--- config.mk ---
export PLATFORM = asap7
export DESIGN_NAME = sine_phase_ctrl
export DESIGN_NICKNAME = d
export VERILOG_FILES = /design/src/rtl/sine_phase_ctrl.sv
export SDC_FILE = /design/constraint.sdc
export NUM_CORES = 1
export LEC_CHECK = 0
export BUFFER_PORTS_ARGS = -buffer_cell BUFx2_ASAP7_75t_R
export CORE_MARGIN = 1.2
export CORE_UTILIZATION = 40
export CORNER = TC
export CTS_CLUSTER_SIZE = 12
export DETAILED_ROUTE_END_ITERATION = 8
export PLACE_DENSITY = 0.58
export SYNTH_ARGS = -nofsm -noshare
export SYNTH_HDL_FRONTEND = slang
export SYNTH_SLANG_ARGS = --single-unit
--- constraint.sdc ---
# times in ps, capacitances in fF
create_clock -name clk -period 615 [get_ports clk]
set_input_delay 92.25 -clock clk [delete_from_list [all_inputs] [get_ports clk]]
set_output_delay 92.25 -clock clk [all_outputs]
set_load 5 [all_outputs]
--- src/rtl/sine_phase_ctrl.sv ---
// sine_phase_ctrl: phase-accumulator address generator for a sine ROM,
// controlled by a byte-wide command stream (S = stop, G = go, F + 3 bytes = new FTW).
module sine_phase_ctrl #(
    parameter int               ADDR_W  = 10,
    parameter int               ACC_W   = 24,
    parameter int               DIV     = 4,
    parameter logic [ACC_W-1:0] FTW_RST = ACC_W'(24'h004000)
) (
    input  logic              clk,
    input  logic              rst,
    input  logic [7:0]        rx_data,
    input  logic              rx_valid,
    output logic [ADDR_W-1:0] rom_addr,
    output logic              sample_valid,
    output logic              running,
    output logic [ACC_W-1:0]  ftw,
    output logic              cfg_done
);

    // Tick -> address register -> ROM data register: two stages until a fresh sample.
    localparam int STAGES = 2;
    localparam int CNT_W  = (DIV > 1) ? $clog2(DIV) : 1;
    localparam logic [CNT_W-1:0] CNT_MAX = CNT_W'(DIV - 1);

    localparam logic [7:0] CMD_STOP = 8'h53;  // 'S'
    localparam logic [7:0] CMD_GO   = 8'h47;  // 'G'
    localparam logic [7:0] CMD_FTW  = 8'h46;  // 'F'

    typedef enum logic [1:0] {
        IDLE,
        LD2,
        LD1,
        LD0
    } state_t;

    state_t             state, state_nxt;
    logic [CNT_W-1:0]   cnt;
    logic               tick;
    logic [ACC_W-1:0]   acc;
    logic [15:0]        shadow;
    logic [23:0]        word;
    logic [ACC_W-1:0]   ftw_new;
    logic               run_nxt;
    logic               hi_ld;
    logic               lo_ld;
    logic               commit;
    logic               tick_run;
    logic [STAGES:1]    vld_pipe;

    // Free-running sample-rate divider; tick on the last count of each period.
    always_ff @(posedge clk or posedge rst) begin
        if (rst)
            cnt <= '0;
        else if (cnt == CNT_MAX)
            cnt <= '0;
        else
            cnt <= cnt + 1'b1;
    end

    assign tick = (cnt == CNT_MAX);

    // Command FSM state register.
    always_ff @(posedge clk or posedge rst) begin
        if (rst)
            state <= IDLE;
        else
            state <= state_nxt;
    end

    // Command decode: run/stop in IDLE, three raw data bytes after 'F'.
    always_comb begin
        state_nxt = state;
        run_nxt   = running;
        hi_ld     = 1'b0;
        lo_ld     = 1'b0;
        commit    = 1'b0;
        if (rx_valid) begin
            case (state)
                IDLE: begin
                    case (rx_data)
                        CMD_STOP: run_nxt   = 1'b0;
                        CMD_GO:   run_nxt   = 1'b1;
                        CMD_FTW:  state_nxt = LD2;
                        default:  state_nxt = IDLE;
                    endcase
                end
                LD2: begin
                    hi_ld     = 1'b1;
                    state_nxt = LD1;
                end
                LD1: begin
                    lo_ld     = 1'b1;
                    state_nxt = LD0;
                end
                LD0: begin
                    commit    = 1'b1;
                    state_nxt = IDLE;
                end
                default: state_nxt = IDLE;
            endcase
        end
    end

    // Last byte completes the 24-bit word; the cast fits it to the accumulator width.
    assign word    = {shadow, rx_data};
    assign ftw_new = ACC_W'(word);

    // Control registers: run flag, shadow bytes, active FTW and commit pulse.
    always_ff @(posedge clk or posedge rst) begin
        if (rst) begin
            running  <= 1'b1;
            shadow   <= '0;
            ftw      <= FTW_RST;
            cfg_done <= 1'b0;
        end else begin
            running  <= run_nxt;
            cfg_done <= commit;
            if (hi_ld)
                shadow[15:8] <= rx_data;
            if (lo_ld)
                shadow[7:0] <= rx_data;
            if (commit)
                ftw <= ftw_new;
        end
    end

    // Phase accumulator: forced to zero (midscale entry) whenever the generator
    // is or is about to be stopped; otherwise steps by the current ftw on a tick.
    // A commit on the same edge only affects later ticks.
    always_ff @(posedge clk or posedge rst) begin
        if (rst)
            acc <= '0;
        else if (!run_nxt)
            acc <= '0;
        else if (tick && running)
            acc <= acc + ftw;
    end

    assign rom_addr = acc[ACC_W-1 -: ADDR_W];

    // Sample-valid delay line; flushed together with the accumulator on stop
    // so that no stale pulse escapes after running drops.
    assign tick_run = tick & running;

    always_ff @(posedge clk or posedge rst) begin
        if (rst)
            vld_pipe <= '0;
        else if (!run_nxt)
            vld_pipe <= '0;
        else
            vld_pipe <= {vld_pipe[STAGES-1:1], tick_run};
    end

    assign sample_valid = vld_pipe[STAGES];

endmodule

Word level (Yosys, flattened, before mapping). Index checks and enable logic that the tools add are counted.

Register bits after elaboration: 72. Logic and storage cells: 40. Output and inout port bits: 37. Bits of input ports: 11.

Mux-type cells: 15. Add/subtract/negate cells: 2. Equal/unequal tests: 9. Bitwise operators: 1. Reduce and logical (&&, ||, !) cells: 4.

Operators by type and width (count): 24-bit 2-to-1 mux (2); 24-bit adder (1); 8-bit by 7-bit == test with 1-bit output (second input constant) (3); 1-bit 2-to-1 mux (8); 2-bit case mux with 4 select lines (1); 2-bit == test (second input constant) (3); 2-bit 2-to-1 mux (2); 2-bit case mux with 2 select lines (1); 2-bit by 1-bit adder with 2-bit output (second input constant) (1); 2-bit by 1-bit == test with 1-bit output (second input constant) (1); 2-bit logical NOT (1); 2-bit by 1-bit inequality test with 1-bit output (second input constant) (1); 2-bit inequality test (second input constant) (1); 1-bit case mux with 2 select lines (1); 2-bit AND reduction (1); 2-bit OR reduction (1); 1-bit bitwise AND (1); 1-bit logical AND (1).

Logic depth before layout (Yosys ltp). Gate-level depths: netlist of run 1.

Depth in word-level cells: 5. Gate-level depth with buffers: 10. Depth with buffers taken out: 10.

Worst setup path after synthesis of run 1. No wires, ideal clock.

Path kind: reg-to-reg. Start: register ftw[1]. End: register acc[18]. Clock period less this slack: 366.7 ps. Arrival: 358.0 ps. Path buffers: 0. Cell stages (with the launch flop): 11. Slack: 248.3 ps. Setup time: 8.7 ps. Data required time: 606.3 ps. Cell sequence: DFFASRHQNx1 -> INVx1 -> FAx1 -> OAI21x1 -> AO221x1 -> AND2x2 -> AO21x1 -> OA21x2 -> OA21x2 -> OA211x2 -> AO221x1.

Word-level cells in the longest chain between the ends: 3.

RTL lines: from (decl) (line 16) `output logic [ACC_W-1:0] ftw,`; from (signal assigned) (line 123) `ftw <= ftw_new;`; 24-bit adder (line 136) `acc <= acc + ftw;`; 24-bit 2-to-1 mux (line 135) `else if (tick && running)`; 24-bit 2-to-1 mux (line 133) `else if (!run_nxt)`; to (signal assigned) (line 136); to (decl) (line 39) `logic [ACC_W-1:0] acc;`.

No other way between the ends. The select of a mux whose other input is x is not followed. A chain may end at the register's enable or synchronous reset.

Final worst setup path of run 1.
Start: register state[1]. End: register acc[19].

Word-level cells in the longest chain between the ends: 4. Elaborated cells on any way between the ends: 5. Classes of those cells: eq/ne (1); mux (3); reduce/logical (1).

RTL lines: from (decl) (line 36) `state_t state, state_nxt;`; from (signal assigned) (line 67) `state <= state_nxt;`; 2-bit logical NOT * (line 78) `case (state)`; 1-bit 2-to-1 mux * (line 78); 1-bit 2-to-1 mux * (line 77) `if (rx_valid) begin`; 2-bit by 1-bit inequality test with 1-bit output (no line) or 24-bit 2-to-1 mux (tied branches).

Every way passes the cells marked *; elsewhere a longest branch is shown, timed or not.

==> results of run 1 <==
metal layers:
layer  vias up  part of all wire  track usage
M1        1998                 -            -
M2        3089              0.40        0.184
M3         269              0.50        0.158
M4          39             0.077       0.0194
M5           0             0.020       0.0171
M6           0                 0            0
M7           -                 0            0
registers in the layout (all words and copies together) (netlist names):
signal / flops
cnt: 2
state: 2
vld_pipe: 2
ftw: 24
running: 1
cfg_done: 1
acc: 24
shadow: 16
synthesized netlist by cell type, types with 9 or more instances:
library cell	instances
AND2x2	25
AND3x1	24
AO21x1	25
AOI21x1	9
BUFx2	35
DFFASRHQNx1	72
INVx1	54
MAJx2	9
NAND2x1	68
NOR2x1	21
OA211x2	12
OA21x2	50
OAI21x1	25
OR2x2	14
OR3x1	20
XNOR2x2	23
XOR2x2	18
where the power goes:
| part | internal [mW] | leakage, nW | switching, mW |
|---|---|---|---|
| Combinational | 0.155 | 51.6 | 0.174 |
| Sequential | 0.171 | 12.3 | 0.0597 |
| Clock | 0.0491 | 2.30 | 0.0524 |
| Total | 0.375 | 66.2 | 0.287 |
layout by cell type, fill, tap and decap left out, types with 18 or more instances in the layout:
master and count:
TIEHIx1 72, XOR2x2 18, OAI21x1 25, DFFASRHQNx1 72, INVx1 52, XNOR2x2 23, OA21x2 50, NAND2x1 68
AO21x1 25, BUFx2 48, OR3x1 20, AND3x1 24, AND2x2 25, NOR2x1 21
final cells by class:
type                       count  area share
multi-input combinational    399       0.514
timing repair buffer          49      0.0424
clock inverter                 3     0.00309
tie                           72      0.0371
tap                          100      0.0344
clock buffer                  13      0.0186
sequential                    72       0.322
inverter                      55      0.0289
critical path, cell delays in order (launching register included):
cell and delay, ps:
DFFASRHQNx1 76, AND3x1 33, AND4x1 32, AO21x1 74, INVx2 69, NAND2x1 38, AO21x1 26, OAI21x1 12
OR3x1 31
path summary, 6_finish.rpt:
kind,from,end,slack [ps]
hold / removal,rx_data[7],shadow[15]$_DFFE_PP0P_,52
min in group asynchronous,rst,acc[1]$_DFFE_PP0P_,65
hold reg to reg,cnt[0]$_DFF_PP0_,cnt[0]$_DFF_PP0_,54
setup / recovery,state[1]$_DFFE_PP0P_,acc[19]$_DFFE_PP0P_,212
max in group asynchronous,rst,acc[21]$_DFFE_PP0P_,418
setup reg to reg,state[1]$_DFFE_PP0P_,acc[19]$_DFFE_PP0P_,212
kinds of logic after synthesis:
logic type / after synthesis
compound gates: 146
flops: 72
other cells: 1
simple gates: 196
buf+inv: 100
xor+xnor: 47
fa+ha+maj: 10
==> results.md, run 1 <==
- Finished Cell Area: around 85 sq um
- Worst hold margin: 52.5 ps
- WL/cell: approximately 2.2 um
- Grt total ovfl: 0
- Vias per cell: about 7.1
- XOR/XNOR Fraction of Synth Area: 0.0991
- Slew @ Worst Pin: 209 ps
- CTS tree: done
- Largest family of logic cells by synthesized area: simple AND/OR/NAND/NOR gates
- CTS sink count: 72
- Wl on M2: roughly 660 um
- Nets@finish: between 600 and 700
- Final Instance Count excl. Fillers: 763
- Initial core utilization: 0.412
- Minimum clock period: slightly above 400 ps
- Period utilization: 0.656
- Setup ws final: between 200 and 250 ps
- Tot Pwr: 0.662 mW
- Port-buffer cells: 47
- Worst Hold Class: in -> reg
- Initial DRC Count: 158
- Adder-cell share of the synthesized area: 0.0180
- Status: finished, final reports clean
- Via count: roughly 5400
- Util after Layout: 0.455
- DR WL M4: 127 um
- Multi-input logic area: ~44 sq um
- CP Max Fanout: 19
- WL M3: ~830 um
- Most used DFF post-synth: DFFASRHQNx1
- Placer Congestion: 0.562
- R2r worst-path depth: 8
- Slew Viols, Final: 0
- Register area: roughly 27 sq um
- Gate Count Post-Synth: 572
- Layout Skew: just under 4 ps
- Post-synth top area cell: DFFASRHQNx1
- Share of cells above drive strength 1: 0.338
- CP startpoint kind: flop
- Global Route Usage Sum: 0.0778
- WHS Path Cells: 2
- Placed cell count: 747
- DRT Pass-1 Iters: 4
- Lkg Pwr: ~66 nW
- IO Pins: 48
- Hold Fails Final Rpt: 0
- Fmax: ~2500 MHz
- Die X: approximately 16 um
- Compound-Gate Fraction of Synth Area: 0.217
- Post-DP Area: slightly above 80 sq um
- Final wirelength: 1.65 mm
- First-pass GRT wire length: 2.62 mm
- Distinct cells, synth: 38
- Number of global-route vias before repair: 5004
- Netlist Area Pre-Place: 76.9 sq um
- Hold buffers post-CTS: 0
- Total negative slack: 0 ps
- CTS max path bufs: 2
- H-tree lvl count: 3
- Seq/Total Area, Yosys: 0.355
- Num CTS Buffers: 9
- Start-to-end type of the worst setup path: reg -> reg
- Core ar.: 187 sq um
- Worst Setup End Kind: flop
- Setup fix buffers added after clock tree synthesis: 0
- CTS root buf: BUFx4
- CP required: 674 ps
- Post-synth top area share: 0.355
- Diodes inserted: 0
- Cts repair resizes: 0
- Reg clk slew, reported paths: between 20 and 25 ps
- Die area: around 260 sq um
- Final setup fails: 0
- Max cap viols: 0
- Largest net degree at the start of global routing: 46
- Residual DRC: 0
- Remaining antenna violation count: 0
- Slew HR: 0.348
- Worst-Skew Late Latency: between 60 and 70 ps
- Die height: 16.3 um
- Placement row count: 50
- Hpwl dp: approximately 1.3 mm
- Flop and latch count out of synthesis: 72
- Ys Warns: 1
- Pre-CTS setup slack: around 180 ps
- Simple-gate share of the synthesized area: 0.233
- Max VDD drop: 1.82 mV
- Async set-reset flop share out of synthesis: 1.00
- Fill cells: 976
- Area Growth Syn to Fin: 10.3%
- Syn Area/Cell: between 0.1 and 0.15 sq um
- Power per cell area: 7800 nW/um^2
- Top cells by area, synth: DFFASRHQNx1 (35%), NAND2x1 (7.7%), OA21x2 (6.6%)
- Crit path DAT: 462 ps
- RSZ-0062 raised after global routing: false
Note: power is estimated with default switching activity, not from simulation.
==> run 2: changes to the inputs <==
--- a/config.mk
+++ b/config.mk
@@ -5,6 +5,7 @@
 export SDC_FILE = /design/constraint.sdc
 export NUM_CORES = 1
 export LEC_CHECK = 0
+export ABC_AREA = 1
 export BUFFER_PORTS_ARGS = -buffer_cell BUFx2_ASAP7_75t_R
 export CORE_MARGIN = 1.2
 export CORE_UTILIZATION = 40
==> constraint.sdc (replaced) <==
# times in ps, capacitances in fF
create_clock -name clk -period 385 [get_ports clk]
set_input_delay 57.75 -clock clk [delete_from_list [all_inputs] [get_ports clk]]
set_output_delay 57.75 -clock clk [all_outputs]
set_load 5 [all_outputs]
==> run 2 against run 1 <==
Hold slack got worse by 36 ps. Clock-buffer cell count fell by 1. Wire length decreased by 8.3%. Highest routed layer unchanged. Via count is 8.6% lower. Non-clock buffer count rose by 4. Sequential power grew 57%. Die area decreased by 3.7%. Clock power is 58% higher. Setup slack got worse by 130 ps. Largest cell class unchanged.
==> results.md, run 2 <==
- H-tree lvl count: 3 (unchanged)
- Syn Area/Cell: 0.128 sq um (-4.5%)
- CP most frequent cell: NOR2x1
- Initial DRC Count: 129 (-18%)
- Worst Hold Class: in -> reg
- CTS max path bufs: 2 (unchanged)
- Top cells by area, synth: DFFASRHQNx1 (37%), OAI21x1 (11%), NAND2x1 (9.9%)
- Layout Skew: 4.24 ps (+0.340 ps)
- Regs by FF count: acc (24), ftw (24), shadow (16)
- Hold buffers post-CTS: 0 (unchanged)
- Largest net degree at the start of global routing: 36 (-22%)
- Async set-reset flop share out of synthesis: 1.00 (unchanged)
- Share of cells above drive strength 1: 0.231 (-0.107)
- Power per cell area: 12800 nW/um^2 (+64%)
- Die X: 16.0 um (-1.9%)
- Residual DRC: 0 (unchanged)
- Most used DFF post-synth: DFFASRHQNx1
- Initial core utilization: 0.412 (about the same)
- Fmax: 3260 MHz (+32%)
- Largest family of logic cells by synthesized area: simple AND/OR/NAND/NOR gates
- Start-to-end type of the worst setup path: reg -> reg
- CTS root buf: BUFx4
- Via count: 4932 (-8.6%)
- WHS Path Cells: 2 (unchanged)
- Slew Viols, Final: 0 (unchanged)
- Max stage delay cell, worst path: DFFASRHQNx1
- Worst Hold Path EP: shadow[15]$_DFFE_PP0P_
- Netlist Area Pre-Place: 73.6 sq um (-4.3%)
- Die area: 255 sq um (-3.7%)
- First-pass GRT wire length: 2.40 mm (-8.3%)
- Global Route Usage Sum: 0.0736 (-0.00422)
- Diodes inserted: 0 (unchanged)
- Crit path cell chain: NOR2x1 > NOR2x1 > NAND2x1 > NOR2x1 > NAND2x1 > AND2x2 > OAI21x1 > AND2x2 > OAI21x1
- Adder-cell share of the synthesized area: 0.00456 (-0.0135)
- Placer Congestion: 0.565 (+0.48%)
- Reg clk slew, reported paths: 25 ps (about the same)
- Period utilization: 0.796 (+0.140)
- CP peak stage delay: 79 ps (+3 ps)
- Number of global-route vias before repair: 4606 (-8.0%)
- FF-to-FF End: acc[19]$_DFFE_PP0P_
- XOR/XNOR Fraction of Synth Area: 0.0675 (-0.0316)
- Nets@finish: 695 (+3.7%)
- Worst Setup End Kind: flop
- Post-synth top area share: 0.371 (+0.0159)
- Total negative slack: 0 ps (unchanged)
- CP delay by family, top: simple AND/OR/NAND/NOR gates
- Most frequent cells in the layout: INVx1 (87), NAND2x1 (83), NOR2x1 (77)
- Final setup fails: 0 (unchanged)
- Area Growth Syn to Fin: 13.1%
- Worst-Skew Late Latency: 65 ps (about the same)
- Minimum clock period: 307 ps (-96.9 ps)
- Crit path DAT: 354 ps (-109 ps)
- Commonest non-fill, non-tap cell in the layout: INVx1
- Remaining antenna violation count: 0 (unchanged)
- Port-buffer cells: 47 (unchanged)
- CTS sink count: 72 (unchanged)
- Slew @ Worst Pin: 168 ps (-41.0 ps)
- CTS tree: done
- Hold Fails Final Rpt: 0 (unchanged)
- Top cells by count, synth: INVx1 (88), NAND2x1 (83), NOR2x1 (77), DFFASRHQNx1 (72), OAI21x1 (71)
- Flop and latch count out of synthesis: 72 (unchanged)
- Die height: 16.0 um (-1.9%)
- CP required: 432 ps (-242 ps)
- Max cap viols: 0 (unchanged)
- Grt total ovfl: 0 (unchanged)
- Distinct cells, synth: 28 (-26%)
- Crit Reg-Reg Startpoint: ftw[15]$_DFFE_PP0P_
- Cts repair resizes: 0 (unchanged)
- Num CTS Buffers: 9 (unchanged)
- Post-synth top area cell: DFFASRHQNx1
- R2r worst-path depth: 9 (+1)
- Max VDD drop: 2.47 mV (+35%)
- Final wirelength: 1.52 mm (-8.3%)
- Setup fix buffers added after clock tree synthesis: 0 (unchanged)
- Placement row count: 49 (-2.0%)
- Gate Count Post-Synth: 573 (+0.17%)
- Slew HR: 0.476 (+0.128)
- Vias per cell: 6.27 (-11%)
- DRT Pass-1 Iters: 3 (-1)
- Worst hold start: rx_data[7]
- Ys Warns: 1 (unchanged)
- Hpwl dp: 1.21 mm (-5.1%)
- Status: finished, final reports clean
- Compound-Gate Fraction of Synth Area: 0.230 (+0.0137)
- Core ar.: 179 sq um (-4.3%)
- CP Max Fanout: 5 (-14)
- Simple-gate share of the synthesized area: 0.240 (+0.00667)
- IO Pins: 48 (unchanged)
- WP buf/inv: 0 (-1)
- R2r setup slk: 78 ps (-133 ps)
- WL/cell: 1.93 um (-11%)
- Seq/Total Area, Yosys: 0.371 (+0.0159)
- Top-count cell post-synth: INVx1
- CP startpoint kind: flop
- RSZ-0062 raised after global routing: false
- Lkg Pwr: 60.2 nW (-9.1%)
- Worst hold margin: 16.7 ps (-35.8 ps)
run 2: cell families (layout without fill, tap and decap cells):
logic type | count (synthesis) | in the layout
simple gates | 199 | 199
compound gates | 154 | 154
buf+inv | 114 | 158
flops | 72 | 72
xor+xnor | 31 | 31
fa+ha+maj | 2 | 2
other cells | 1 | 72
run 2: cell type report:
type	count	area, sq um
multi-input cells	386	39.9
clock buffers	12	1.40
inverters	89	3.92
flip-flops and latches	72	27.3
fillers	979	95.3
well taps	98	2.86
repair buffers	53	4.13
tie cells	72	3.15
clock inverters	4	0.612
run 2: per-stage QoR:
stage | instances | instance area, sq um | worst slack [ps] | util | power [mW]
global placement | 770 | 81.3 | 76.3 | 0.455 | 0.910
floorplan | 644 | 76.7 | 50.1 | - | 0.822
finish | 786 | 83.3 | 78.5 | 0.466 | 1.07
detailed placement | 770 | 81.3 | 74.7 | 0.455 | 0.914
global route | 786 | 83.3 | 65.4 | 0.466 | 1.11
CTS | 786 | 83.3 | 81.2 | 0.466 | 1.07
run 2: power by group:
group | internal [mW] | switching [mW] | total (mW)
Combinational | 0.224 | 0.320 | 0.544
Sequential | 0.275 | 0.0881 | 0.363
Clock | 0.0724 | 0.0882 | 0.161
run 2: how the worst max path moves through the flow:
stage / cells past startpoint / from / to / slack, ps
after floorplan: 1 / rst / ftw[14]$_DFFE_PP1P_ / 50
after global placement: 9 / rx_data[3] / acc[12]$_DFFE_PP0P_ / 76
after detailed placement: 9 / rx_data[3] / acc[10]$_DFFE_PP0P_ / 75
after CTS: 8 / ftw[0]$_DFFE_PP0P_ / acc[18]$_DFFE_PP0P_ / 81
after global routing: 8 / ftw[0]$_DFFE_PP0P_ / acc[18]$_DFFE_PP0P_ / 65
final: 9 / ftw[15]$_DFFE_PP0P_ / acc[19]$_DFFE_PP0P_ / 78
run 2: per-layer routing:
| layer | routed length, um | track usage | up-vias |
|---|---|---|---|
| M7 | 0 | 0 | - |
| M6 | 0 | 0 | 0 |
| M5 | 39 | 0.0216 | 0 |
| M4 | 84 | 0.0151 | 43 |
| M3 | 745 | 0.146 | 184 |
| M2 | 646 | 0.175 | 2776 |
| M1 | - | - | 1929 |
==> run 3: changes to the inputs <==
--- a/config.mk
+++ b/config.mk
@@ -12,7 +12,7 @@
 export CORNER = TC
 export CTS_CLUSTER_SIZE = 12
 export DETAILED_ROUTE_END_ITERATION = 8
-export PLACE_DENSITY = 0.58
+export PLACE_DENSITY = 0.6
 export SYNTH_ARGS = -nofsm -noshare
 export SYNTH_HDL_FRONTEND = slang
 export SYNTH_SLANG_ARGS = --single-unit
==> constraint.sdc (replaced) <==
# times in ps, capacitances in fF
create_clock -name clk -period 280 [get_ports clk]
set_input_delay 42 -clock clk [delete_from_list [all_inputs] [get_ports clk]]
set_output_delay 42 -clock clk [all_outputs]
set_load 5 [all_outputs]
==> run 3 against run 2 <==
The run now ends with negative setup slack unresolved. Final cell count is 11% higher. Power rose by 48%. Largest cell class unchanged. Via count increased by 7.7%. Clock-buffer cell count is 1 higher. Combinational power grew 68%. Highest routed layer unchanged. Core utilization rose by 4.3 points.
==> results.md, run 3 (synthesized netlist as in run 2, its figures left out) <==
- Clock power share: 0.128 (-0.022)
- CP startpoint kind: flop
- H-tree lvl count: 3 (unchanged)
- Global Route Usage Sum: 0.0771 (+0.00358)
- Core ar.: 179 sq um (unchanged)
- Worst Setup SP: ftw[4]$_DFFE_PP0P_
- Worst Hold Class: in -> reg
- R2r worst-path depth: 9 (unchanged)
- CTS tree: done
- Lkg Pwr: 74.4 nW (+24%)
- Port-buffer cells: 47 (unchanged)
- CP required: 327 ps (-105 ps)
- Post-DP Area: 88.3 sq um (+8.6%)
- Sequential Power Share: 0.291 (-0.049)
- Remaining antenna violation count: 0 (unchanged)
- RSZ-0062 raised after global routing: true
- Residual DRC: 0 (unchanged)
- Max cap viols: 0 (unchanged)
- CTS root buf: BUFx4
- R2r setup slk: -5 ps (-84 ps)
- FF-to-FF End: acc[18]$_DFFE_PP0P_
- DR WL M4: 119 um (+42%)
- Slew HR: 0.660 (+0.184)
- Worst Setup End Kind: flop
- Initial DRC Count: 52 (-60%)
- Worst hold margin: 6.10 ps (-10.6 ps)
- Largest net degree at the start of global routing: 30 (-17%)
- CTS max path bufs: 2 (unchanged)
- Crit path DAT: 332 ps (-21 ps)
- Pre-CTS setup slack: -11.8 ps (-86.5 ps)
- Worst setup path end: acc[18]$_DFFE_PP0P_
- Commonest non-fill, non-tap cell in the layout: INVx1
- Number of global-route vias before repair: 5076 (+10%)
- Power per cell area: 17300 nW/um^2 (+35%)
- Fmax: 3500 MHz (+7.4%)
- Minimum clock period: 285 ps (-21.2 ps)
- Die height: 16.0 um (unchanged)
- Period utilization: 1.02 (+0.223)
- Finished Cell Area: 91.0 sq um (+9.2%)
- WL M3: 790 um (+6.0%)
- Layout Skew: 4.47 ps (+0.226 ps)
- Vias per cell: 6.11 (-2.6%)
- Area Growth Syn to Fin: 23.6%
- Share of cells above drive strength 1: 0.323 (+0.0919)
- Placed cell count: 846 (+9.9%)
- Net Sw Power: 0.696 mW (+40%)
- Status: finished, violations left
- Wl on M2: 645 um (-0.15%)
- First-pass GRT wire length: 2.53 mm (+5.5%)
- Crit Reg-Reg Startpoint: ftw[4]$_DFFE_PP0P_
- Max VDD drop: 4.45 mV (+81%)
- Worst-Skew Late Latency: 64 ps (about the same)
- Initial core utilization: 0.412 (unchanged)
- IO Pins: 48 (unchanged)
- Nets@finish: 779 (+12%)
- CP Max Fanout: 5 (unchanged)
- Internal cell power: 0.879 mW (+54%)
- Num CTS Buffers: 9 (unchanged)
- Final Instance Count excl. Fillers: 869 (+11%)
- Slew Viols, Final: 0 (unchanged)
- Failing checks: negative setup slack
- Final wirelength: 1.59 mm (+4.6%)
- Reg clk slew, reported paths: 23 ps (-2 ps)
- WL/cell: 1.82 um (-5.4%)
- DRT Pass-1 Iters: 3 (unchanged)
- Combinational share of power: 0.581 (+0.071)
- Most frequent cells in the layout: INVx1 (83), NAND2x1 (80), BUFx3 (79)
- Start-to-end type of the worst setup path: reg -> reg
- Via count: 5311 (+7.7%)
- Hpwl dp: 1.31 mm (+8.5%)
- Die X: 16.0 um (unchanged)
- Final setup fails: 8 (+8)
- Diodes inserted: 0 (unchanged)
- Placer Congestion: 0.567 (+0.50%)
- Regs by FF count: acc (24), ftw (24), shadow (16)
- Setup ws final: -5.32 ps (-83.8 ps)
- Die area: 255 sq um (unchanged)
- CTS sink count: 72 (unchanged)
- Grt total ovfl: 0 (unchanged)
- Util after Layout: 0.509 (+0.0430)
- Sw frac: 0.442 (-0.0230)
- Placement row count: 49 (unchanged)
- Hold Fails Final Rpt: 0 (unchanged)
- Slew @ Worst Pin: 109 ps (-59.0 ps)
## run 3: final cells by class
type                            instances  area [sq um]
Clock inverter                          2         0.160
Clock buffer                           13          1.44
Tap cell                               98          2.86
Sequential cell                        72          27.3
Inverter                               89          3.98
Tie cell                               72          3.15
Fill cell                             959          87.6
Multi-Input combinational cell        386          40.2
Timing Repair Buffer                  137          11.9
## run 3: critical path, cell delays in order (launching register included)
cell and delay [ps]:
DFFASRHQNx1 80, NOR2x1 31, NOR2x1 21, NAND2x1 17, NAND2x1 16, OAI21x1 21, OAI21x1 29, AOI21x1 17
AND2x2 24, OAI21x1 11
## run 3: worst min path at each step
stage                          startpoint               endpoint  slack (ps)  depth (start not counted)
CTS                            rx_data[4]     ftw[4]$_DFFE_PP0P_           4                          2
global placement         cnt[0]$_DFF_PP0_       cnt[0]$_DFF_PP0_          52                          0
floorplan           vld_pipe[1]$_DFF_PP0_  vld_pipe[2]$_DFF_PP0_          49                          1
detailed placement       cnt[0]$_DFF_PP0_       cnt[0]$_DFF_PP0_          52                          0
global route                   rx_data[4]     ftw[4]$_DFFE_PP0P_           2                          2
finish                         rx_data[4]     ftw[4]$_DFFE_PP0P_           6                          2
## run 3: per-stage QoR
stage / setup TNS (ps) / power, mW
floorplan: -0.0344 / 1.13
CTS: -26.8 / 1.57
finish: -26.2 / 1.58
detailed placement: -38.5 / 1.36
global route: -150 / 1.64
global placement: -14.7 / 1.36
## run 3: what timing repair did
item | in CTS | in global routing
hold buffers | 1 | 0
gates resized for setup | 1 | 6
endpoints found under the hold margin | 13 | 0
endpoints found under the setup margin | 8 | 19
pin swaps | 12 | 21
setup buffers | 6 | 3
## run 3: metal layers
layer  vias to the layer above  share of wire  GRT usage
M1                        2096              -          -
M2                        2965           0.41      0.178
M3                         210           0.50      0.159
M4                          40          0.075     0.0202
M5                           0          0.019     0.0160
M6                           0              0          0
M7                           -              0          0
## run 3: power groups by stage
stage	combinational, mW	sequential, mW	clock, mW
3_3_place_gp	0.891	0.466	0
6_report	0.915	0.459	0.201
3_5_place_dp	0.896	0.468	0
4_1_cts	0.905	0.460	0.207
5_1_grt	0.957	0.466	0.217
2_1_floorplan	0.656	0.476	0
